`src/rtl/pll_rst_pkg.sv`:
```
// pll_rst_pkg: FSM state encoding and default timing constants for pll_reset_ctrl
package pll_rst_pkg;
  typedef enum logic [1:0] {
    RESET_PLL = 2'd0,
    WAIT_LOCK = 2'd1,
    STABLE    = 2'd2,
    RUN       = 2'd3
  } state_t;
  localparam int PLL_RST_CYCLES_DEF = 16;
  localparam int LOCK_TIMEOUT_DEF   = 250000;
  localparam int LOCK_STABLE_DEF    = 2500;
  localparam int CNT_W_DEF          = 18;
endpackage

```
`src/rtl/sync_2ff.sv`:
```
// sync_2ff: two-flop synchroniser for a single asynchronous bit, reset to 0
module sync_2ff (
  input  logic clk,
  input  logic rst,
  input  logic i_d,
  output logic o_q
);
  logic r_meta, r_q;
  always_ff @(posedge clk) begin
    if (rst) {r_q, r_meta} <= 2'b00;
    else     {r_q, r_meta} <= {r_meta, i_d};
  end
  assign o_q = r_q;
endmodule

```
`src/rtl/pll_reset_ctrl.sv`:
```
// pll_reset_ctrl: PLL reset sequencer and lock-qualified system reset release.
// Optional fault_cnt status port enabled by PLL_RESET_CTRL_STATUS_EN.
module pll_reset_ctrl
  import pll_rst_pkg::*;
#(
  parameter int PLL_RST_CYCLES = PLL_RST_CYCLES_DEF,
  parameter int LOCK_TIMEOUT   = LOCK_TIMEOUT_DEF,
  parameter int LOCK_STABLE    = LOCK_STABLE_DEF,
  parameter int CNT_W          = CNT_W_DEF
) (
  input  logic       clk,
  input  logic       rst,
  input  logic       pll_lock,
  output logic       pll_rst,
  output logic       sys_rst,
  output logic       ready,
  output logic [1:0] state
`ifdef PLL_RESET_CTRL_STATUS_EN
  ,
  output logic [7:0] fault_cnt
`endif
);
  state_t           r_state, w_next;
  logic [CNT_W-1:0] r_cnt;
  logic             r_pll_rst, r_sys_rst, r_ready;
  logic             w_lock_s;

  sync_2ff u_sync (
    .clk (clk),
    .rst (rst),
    .i_d (pll_lock),
    .o_q (w_lock_s)
  );

  always_comb begin
    w_next = r_state;
    case (r_state)
      RESET_PLL: w_next = (r_cnt == CNT_W'(PLL_RST_CYCLES - 1)) ? WAIT_LOCK : RESET_PLL;
      WAIT_LOCK: w_next = w_lock_s ? STABLE : (r_cnt == CNT_W'(LOCK_TIMEOUT - 1)) ? RESET_PLL : WAIT_LOCK;
      STABLE:    w_next = !w_lock_s ? WAIT_LOCK : (r_cnt == CNT_W'(LOCK_STABLE - 1)) ? RUN : STABLE;
      RUN:       w_next = w_lock_s ? RUN : RESET_PLL;
      default:   w_next = RESET_PLL;
    endcase
  end

  // Outputs are decoded from the next state so they move on the same edge as state.
  always_ff @(posedge clk) begin
    if (rst) begin
      r_state   <= RESET_PLL;
      r_cnt     <= '0;
      r_pll_rst <= 1'b1;
      r_sys_rst <= 1'b1;
      r_ready   <= 1'b0;
    end else begin
      r_state   <= w_next;
      r_cnt     <= (w_next != r_state) ? '0 : r_cnt + 1'b1;
      r_pll_rst <= (w_next == RESET_PLL);
      r_sys_rst <= (w_next != RUN);
      r_ready   <= (w_next == RUN);
    end
  end

  assign pll_rst = r_pll_rst;
  assign sys_rst = r_sys_rst;
  assign ready   = r_ready;
  assign state   = r_state;

`ifdef PLL_RESET_CTRL_STATUS_EN
  logic [7:0] r_fault_cnt;
  logic       w_fault;
  // Only a WAIT_LOCK timeout or a RUN lock-loss can lead back into RESET_PLL.
  assign w_fault = (r_state == WAIT_LOCK || r_state == RUN) && w_next == RESET_PLL;
  always_ff @(posedge clk) begin
    if (rst)                               r_fault_cnt <= '0;
    else if (w_fault && r_fault_cnt != '1) r_fault_cnt <= r_fault_cnt + 1'b1;
  end
  assign fault_cnt = r_fault_cnt;
`endif
endmodule

```
`config.mk`:
```
export PLATFORM = asap7
export DESIGN_NAME = pll_reset_ctrl
export DESIGN_NICKNAME = d
export VERILOG_FILES = /design/src/rtl/pll_rst_pkg.sv /design/src/rtl/sync_2ff.sv /design/src/rtl/pll_reset_ctrl.sv
export SDC_FILE = /design/constraint.sdc
export NUM_CORES = 1
export LEC_CHECK = 0
export BUFFER_PORTS_ARGS = -buffer_cell BUFx2_ASAP7_75t_R
export CAP_MARGIN = 40
export CORE_MARGIN = 1
export CORE_UTILIZATION = 55
export CORNER = BC
export CTS_BUF_LIST = BUFx8_ASAP7_75t_R
export CTS_CLUSTER_SIZE = 20
export DETAILED_ROUTE_END_ITERATION = 6
export GPL_ROUTABILITY_DRIVEN = 1
export PLACE_DENSITY = 0.75
export SKIP_LAST_GASP = 1
export SYNTH_ARGS = -nofsm -noshare
export SYNTH_HDL_FRONTEND = slang
export SYNTH_SLANG_ARGS = --single-unit
```
`constraint.sdc`:
```
# times in ps, capacitances in fF
create_clock -name clk -period 745 [get_ports clk]
set_input_delay 37.25 -clock clk [delete_from_list [all_inputs] [get_ports clk]]
set_output_delay 37.25 -clock clk [all_outputs]
set_load 1 [all_outputs]
```
* Word level (Yosys, flattened, before mapping)
Cells that the tools add are included.
Word-level totals: word-level logic and storage cells 27, register bits 25, output and inout port bits 5, bits of input ports 3
Operators by class: reductions and logical operators 3, equal/unequal tests 9, $add $sub $neg 1, muxes and demuxes 7
Operators by type and width (number):
- 18-bit by 1-bit adder with 18-bit output (second input constant) | 1
- 18-bit by 12-bit equality test with 1-bit output (second input constant) | 1
- 18-bit equality test (second input constant) | 1
- 18-bit by 4-bit equality test with 1-bit output (second input constant) | 1
- 2-bit one-hot mux with 4 select lines | 1
- 2-bit equality test (second input constant) | 3
- 2-bit 2-to-1 mux | 3
- 2-bit zero test | 2
- 1-bit 2-to-1 mux | 3
- 2-bit by 1-bit equality test with 1-bit output (second input constant) | 1
- 2-bit inequality test | 1
- 2-bit inequality test (second input constant) | 1
- 2-bit OR reduction | 1

* Longest topological paths before layout
Gate-level depths: netlist of the first run.
depth in word-level cells 6, gate-level depth with buffers 8, depth with buffers taken out 6

* By module
From an unflattened synthesis of the first run, not the netlist that was laid out.
Unflattened totals: cell total of the unflattened synthesis 120, area total of the unflattened synthesis 16.607 um2
By module, submodules not included:
- pll_reset_ctrl | area an instance 15.688 um2, instances 1, cells each 114, sequential area each 6.707 um2
- sync_2ff | area an instance 0.919 um2, instances 1, cells each 6, sequential area each 0.583 um2

* Least setup slack after synthesis of the first run
No wires, ideal clock.
kind flip-flop to flip-flop, start point register r_cnt[1], end point register r_cnt[12], path buffers 1, library setup time 15.4 ps, cell stages (with the launch flop) 8, data arrival time 232.8 ps, setup slack 496.8 ps, required time 729.6 ps, period minus slack after synthesis 248.2 ps, path through DFFHQNx1 > OR4x1 > OR5x1 > OA211x2 > AO21x2 > XNOR2x1 > BUFx6f > AND4x2
Between the ends: longest elaborated chain between the ends 6, elaborated cells between the ends (all ways) 12, those cells by class add/sub (1); eq/ne (4); mux (6); reduce/logical (1)
RTL lines:
- start: declaration | line pll_reset_ctrl.sv:24 | logic [CNT_W-1:0] r_cnt;
- start signal: assignment | line pll_reset_ctrl.sv:56 | r_cnt <= (w_next != r_state) ? '0 : r_cnt + 1'b1;
- 18-bit by 12-bit equality test with 1-bit output / 18-bit equality test (equally long branches) | line pll_reset_ctrl.sv:40, pll_reset_ctrl.sv:39
- 1-bit 2-to-1 mux, on equally long branches | line pll_reset_ctrl.sv:40, pll_reset_ctrl.sv:39
- 2-bit 2-to-1 mux, on equally long branches | line pll_reset_ctrl.sv:40, pll_reset_ctrl.sv:39
- 2-bit one-hot mux with 4 select lines | line pll_reset_ctrl.sv:37 | case (r_state)
- 2-bit inequality test | line pll_reset_ctrl.sv:56
- 2-bit OR reduction (no line)
Parallel ways exist; a longest one is shown, timed or not. A chain may end at the register's enable or synchronous reset.

* Worst setup path in the final report of the first run
start point register r_cnt[0], end point register r_cnt[12]
The elaborated chain is that of the path after synthesis.

==> impl_metrics.env, run 1 <==
export IMPL_cap_violations=0
export IMPL_required_ps=772
export IMPL_dieArea_sq_um=55.6
export IMPL_worst_pin_slew_ps=107
export IMPL_track_usage_pct=5.29
export IMPL_switchingPower_mw=0.0186
export IMPL_routabilityCongestion=0.462
export IMPL_syn_area_per_cell_sq_um=0.139
export IMPL_cell_internal_pwr_mw=0.0717
export IMPL_start_kind="flop"
export IMPL_ys_top_cells_by_area="DFFHQNx1, NAND2x1, AND4x1"
export IMPL_p_leak_nw=11.1
export IMPL_critPathMaxFanout=17
export IMPL_synth_cell_type_count=24
export IMPL_critPathSlowestCell="DFFHQNx1"
export IMPL_max_vdd_ir_drop_mv=2.61
export IMPL_root_buffer="BUFx8"
export IMPL_cts_htree_levels=1
export IMPL_die_h_um=7.46
export IMPL_synth_top_area_share_pct=44.5
export IMPL_skew_ps=1.67
export IMPL_fmax_mhz=3760
export IMPL_grt_pass1_wl_um=400
export IMPL_gr_total_overflow=0
export IMPL_worstHoldStart="rst"
export IMPL_vias=1018
export IMPL_powerDensity_nw_per_um2=4990
export IMPL_wl_per_cell_um=1.40
export IMPL_ant_nets=0
export IMPL_placeableCoreArea_sq_um=27.7
export IMPL_cts_tree="built"
export IMPL_wirelength_m2_um=96
export IMPL_yosysTopAreaCell="DFFHQNx1"
export IMPL_min_period_ps=266
export IMPL_fin_tns_setup_ps=0
export IMPL_std_cell_rows=19
export IMPL_drtIter0Drc=42
export IMPL_ys_seq_elements=25
export IMPL_utilization_pct=65.3
export IMPL_min_path_cells=2
export IMPL_dieWidth_um=7.46
export IMPL_io_pins=8
export IMPL_clk_path_buf_depth=2
export IMPL_first_global_vias=946
export IMPL_r2r_setup_slack_ps=479
export IMPL_synth_cells=118
export IMPL_syn_area_sq_um=16.4
export IMPL_rsz0062_at_grt="false"
export IMPL_cts_resized=0
export IMPL_yosysWarnings=1
export IMPL_r2r_start="r_cnt[0]"
export IMPL_synth_seq_area_share_pct=44.5
export IMPL_drc_errors=0
export IMPL_path_cells="OR4x1, OR5x1, OA211x2, AO21x2, XNOR2x1, AND4x2"
export IMPL_area_delta_synth_final_pct=10.3
export IMPL_ctsHoldBuffers=0
export IMPL_fin_crit_sh_pct=35.7
export IMPL_synth_nets=121
export IMPL_final_hold_violation_count=0
export IMPL_route_m3_wl_um=111
export IMPL_p_sw_share_pct=20.6
export IMPL_clkPwrFrac_pct=38.7
export IMPL_setup_violations_final=0
export IMPL_cp_data_arrival_time_ps=293
export IMPL_min_to="u_sync.o_q"
export IMPL_max_stage_delay_ps=54
export IMPL_critical_path_class="flop to flop"
export IMPL_finalMaxSlewViolations=0
export IMPL_start_util_pct=59.2
export IMPL_diodes=0
export IMPL_status="completed"
export IMPL_cts_setup_buffers=0
export IMPL_numCtsBuffers=3
export IMPL_power_frac_seq_pct=58.1
export IMPL_end_kind="flop"
export IMPL_detail_route_vias_per_cell=6.28
export IMPL_r2r_end="r_cnt[12]"
export IMPL_first_pass_iters=2
export IMPL_grt_max_degree=22
export IMPL_routed_wl_um=226
export IMPL_nets=128
export IMPL_dp_hpwl_um=167
export IMPL_clk_latency_ps=35
export IMPL_ff2ff_path_depth=6
export IMPL_port_buffers=7
export IMPL_fillerInstances=160
export IMPL_routed_wl_m4_um=12
export IMPL_cts_sinks=25
export IMPL_drive_gt1_share_pct=30.6
export IMPL_path_clk_slew_ps=13
export IMPL_relSlewSlack_pct=66.4
export IMPL_combPwrFrac_pct=3.2
export IMPL_hp_class="input port to flop"
[state kept, by name, indices dropped and copies added, names as in the netlist]
name,flops
r_cnt,18
state,2
pll_rst,1
ready,1
sys_rst,1
u_sync.o_q,1
u_sync.r_meta,1
[stage by stage]
stage	instances	total power, mW	hold slack [ps]	setup slack, ps	instance area [sq um]
floorplan	118	0.0570	32.4	497	16.4
global placement	158	0.0569	32.9	480	17.5
detailed placement	158	0.0570	33.5	478	17.5
CTS	162	0.0904	8.08	482	18.1
global route	162	0.0920	6.99	476	18.1
finish	162	0.0903	7.82	479	18.1
[worst max-delay path: cells and delay by family (launching register included)]
| kind | cells | cell delay, ps |
|---|---|---|
| AND/OR/NAND/NOR | 3 | 112 |
| flip-flops | 1 | 54 |
| AO/OA/AOI/OAI | 2 | 47 |
| XOR/XNOR | 1 | 40 |
[cells in the final DEF, fill, tap and decap left out, types with 5 or more instances in the layout]
cell type	n
AND4x1	8
NAND2x1	11
OAI21x1	5
BUFx2	7
DFFHQNx1	25
NOR2x1	5
OR3x1	9
XOR2x2	5
AND2x2	5
INVx1	10
AND3x2	6
[layer usage]
| metal | global-route usage (%) | up-vias | part of all wire [%] |
|---|---|---|---|
| M3 | 10.9 | 31 | 49 |
| M7 | 0 | - | 0 |
| M4 | 1.38 | 9 | 5.3 |
| M2 | 11.6 | 556 | 42 |
| M6 | 0 | 0 | 0 |
| M1 | - | 422 | - |
| M5 | 1.70 | 0 | 2.7 |
[synth_stat cells (all sizes together)]
cell and instances:
AND2 5, AND3 7, AND4 12, AND5 2, AO21 3, BUF 5
DFFHQN 25, INV 10, NAND2 11, NAND3 1, NOR2 5, OA211 2
OAI21 5, OR2 3, OR3 9, OR4 3, OR5 3, XNOR2 2
XOR2 5
[power groups by stage]
stage	combinational (mW)	sequential (mW)	clock, mW
floorplan	0.00321	0.0538	0
global placement	0.00285	0.0541	0
detailed placement	0.00287	0.0541	0
CTS	0.00288	0.0525	0.0351
global route	0.00300	0.0525	0.0365
finish	0.00286	0.0524	0.0350
[cell type report]
type	count	area [sq um]	area share (%)
clock buffers	3	0.525	2.90
clock inverters	1	0.0583	0.323
inverters	10	0.437	2.42
multi-input cells	78	8.15	45.1
flip-flops and latches	25	7.29	40.3
well taps	38	1.11	6.13
repair buffers	7	0.510	2.82
[worst max path at each step]
| stage | cells after the start | slack [ps] | from | endpoint |
|---|---|---|---|---|
| floorplan | 7 | 497 | r_cnt[1] | r_cnt[12] |
| global route | 6 | 476 | r_cnt[0] | r_cnt[6] |
| detailed placement | 6 | 478 | r_cnt[0] | r_cnt[12] |
| finish | 6 | 479 | r_cnt[0] | r_cnt[12] |
| global placement | 6 | 480 | r_cnt[0] | r_cnt[6] |
| CTS | 6 | 482 | r_cnt[0] | r_cnt[10] |
[kinds of logic after synthesis]
kind of cell / after synthesis / share of synthesized area [%]
flip-flops: 25 / 44.5
AND/OR/NAND/NOR: 61 / 36.1
XOR/XNOR: 7 / 6.94
buffers and inverters: 15 / 5.78
AO/OA/AOI/OAI: 10 / 6.67
(Power assumes the default switching activity.)
==> run 2: changes to the inputs <==
Clock period 745 ps to 250 ps, I/O delays scaled along.
==> run 2 against run 1 <==
First-iteration DRC count decreased by 38%. Register-to-register slack got worse by 470 ps. Clock skew decreased by 0.14 ps. Wire length increased by 6.2%. Clock power increased to 3.0 times the previous value. Largest power group unchanged. Highest routed layer unchanged.
==> impl_metrics.env, run 2 (synthesis results as in run 1) <==
export IMPL_first_pass_iters=2
export IMPL_cts_tree="built"
export IMPL_path_clk_slew_ps=13
export IMPL_skew_ps=1.53
export IMPL_end_kind="flop"
export IMPL_critPathMaxFanout=17
export IMPL_finalPower_mw=0.273
export IMPL_setup_violations_final=0
export IMPL_routabilityCongestion=0.469
export IMPL_fillerInstances=150
export IMPL_status="completed"
export IMPL_largest_reg_flops=18
export IMPL_clk_path_buf_depth=2
export IMPL_powerDensity_nw_per_um2=14200
export IMPL_fmax_mhz=4230
export IMPL_start_kind="flop"
export IMPL_critical_path_class="flop to flop"
export IMPL_fin_area_sq_um=19.2
export IMPL_start_util_pct=59.2
export IMPL_diodes=0
export IMPL_nets=142
export IMPL_detail_route_vias_per_cell=6.24
export IMPL_gr_total_overflow=0
export IMPL_std_cell_rows=19
export IMPL_fin_cells=176
export IMPL_placeableCoreArea_sq_um=27.7
export IMPL_cts_htree_levels=1
export IMPL_dp_hpwl_um=170
export IMPL_drc_errors=0
export IMPL_final_hold_violation_count=0
export IMPL_finalMaxSlewViolations=0
export IMPL_root_buffer="BUFx8"
export IMPL_drtIter0Drc=26
export IMPL_fin_crit_sh_pct=94.6
export IMPL_cap_violations=0
export IMPL_io_pins=8
export IMPL_ant_nets=0
export IMPL_grt_max_degree=22
export IMPL_area_delta_synth_final_pct=17.3
export IMPL_hp_class="input port to flop"
export IMPL_first_global_vias=1063
export IMPL_cts_sinks=25
export IMPL_most_common_layout_cells="DFFHQNx1, NAND2x1, BUFx2"
export IMPL_hold_worst_slack_ps=5.69
export IMPL_p_leak_nw=12.6
export IMPL_clk_latency_ps=35
export IMPL_required_ps=279
export IMPL_cts_setup_buffers=0
export IMPL_rsz0062_at_grt="false"
export IMPL_max_vdd_ir_drop_mv=7.11
export IMPL_track_usage_pct=5.76
export IMPL_dieArea_sq_um=55.6
export IMPL_drive_gt1_share_pct=38.4
export IMPL_die_h_um=7.46
export IMPL_worst_pin_slew_ps=46.4
export IMPL_place_area_sq_um=18.4
export IMPL_dieWidth_um=7.46
export IMPL_grt_pass1_wl_um=428
export IMPL_min_period_ps=237
export IMPL_cp_data_arrival_time_ps=265
export IMPL_largest_register="r_cnt"
export IMPL_numCtsBuffers=3
export IMPL_relSlewSlack_pct=85.5
export IMPL_routed_wl_um=240
export IMPL_final_common_cell="DFFHQNx1"
export IMPL_fin_tns_setup_ps=0
export IMPL_port_buffers=7
export IMPL_vias=1098
export IMPL_placedCellCount=168
export IMPL_wl_per_cell_um=1.36
run 2: final timing paths:
check                startpoint    endpoint  slack, ps  cells past startpoint
hold reg to reg   u_sync.r_meta  u_sync.o_q         33                      1
setup reg to reg       r_cnt[3]   r_cnt[10]         13                      6
setup / recovery       r_cnt[3]   r_cnt[10]         13                      6
hold / removal              rst  u_sync.o_q          6                      4
run 2: report_power, final:
| part | internal (mW) | switching (mW) | leakage [nW] |
|---|---|---|---|
| Clock | 0.0559 | 0.0479 | 0.489 |
| Sequential | 0.153 | 0.00108 | 4.02 |
| Combinational | 0.00782 | 0.00708 | 8.08 |
| Total | 0.217 | 0.0560 | 12.6 |
run 2: routing by layer:
metal | GRT usage [%] | wire [um] | share of wire, %
M5 | 2.51 | 8 | 3.3
M7 | 0 | 0 | 0
M3 | 12.1 | 124 | 52
M2 | 12.1 | 96 | 40
M6 | 0 | 0 | 0
M4 | 1.30 | 11 | 4.6
run 2: repair_timing:
item	CTS	global route
endpoints found under the setup margin	0	4
hold buffers	3	1
gates resized for setup	0	1
endpoints found under the hold margin	2	1
run 2: worst max-delay path, stage by stage, from the launching register on:
cell and delay, ps:
DFFHQNx1 38, OR4x1 34, OR5x1 39, OA211x2 25
AO21x2 22, XNOR2x2 38, AND4x2 31
run 2: final cells by class:
cell class                      count  area, sq um  area share (%)
Inverter                           10        0.437            2.27
Timing Repair Buffer               21         1.68            8.72
Sequential cell                    25         7.29            37.9
Clock buffer                        3        0.525            2.73
Multi-Input combinational cell     78         8.14            42.3
Tap cell                           38         1.11            5.76
Clock inverter                      1       0.0583           0.303
run 2: metrics by stage:
step                worst slack, ps  util [%]
floorplan                      1.80         -
CTS                            5.23      69.2
detailed placement            0.215      66.3
global route                   9.04      69.4
global placement               4.69      66.3
finish                         13.5      69.4
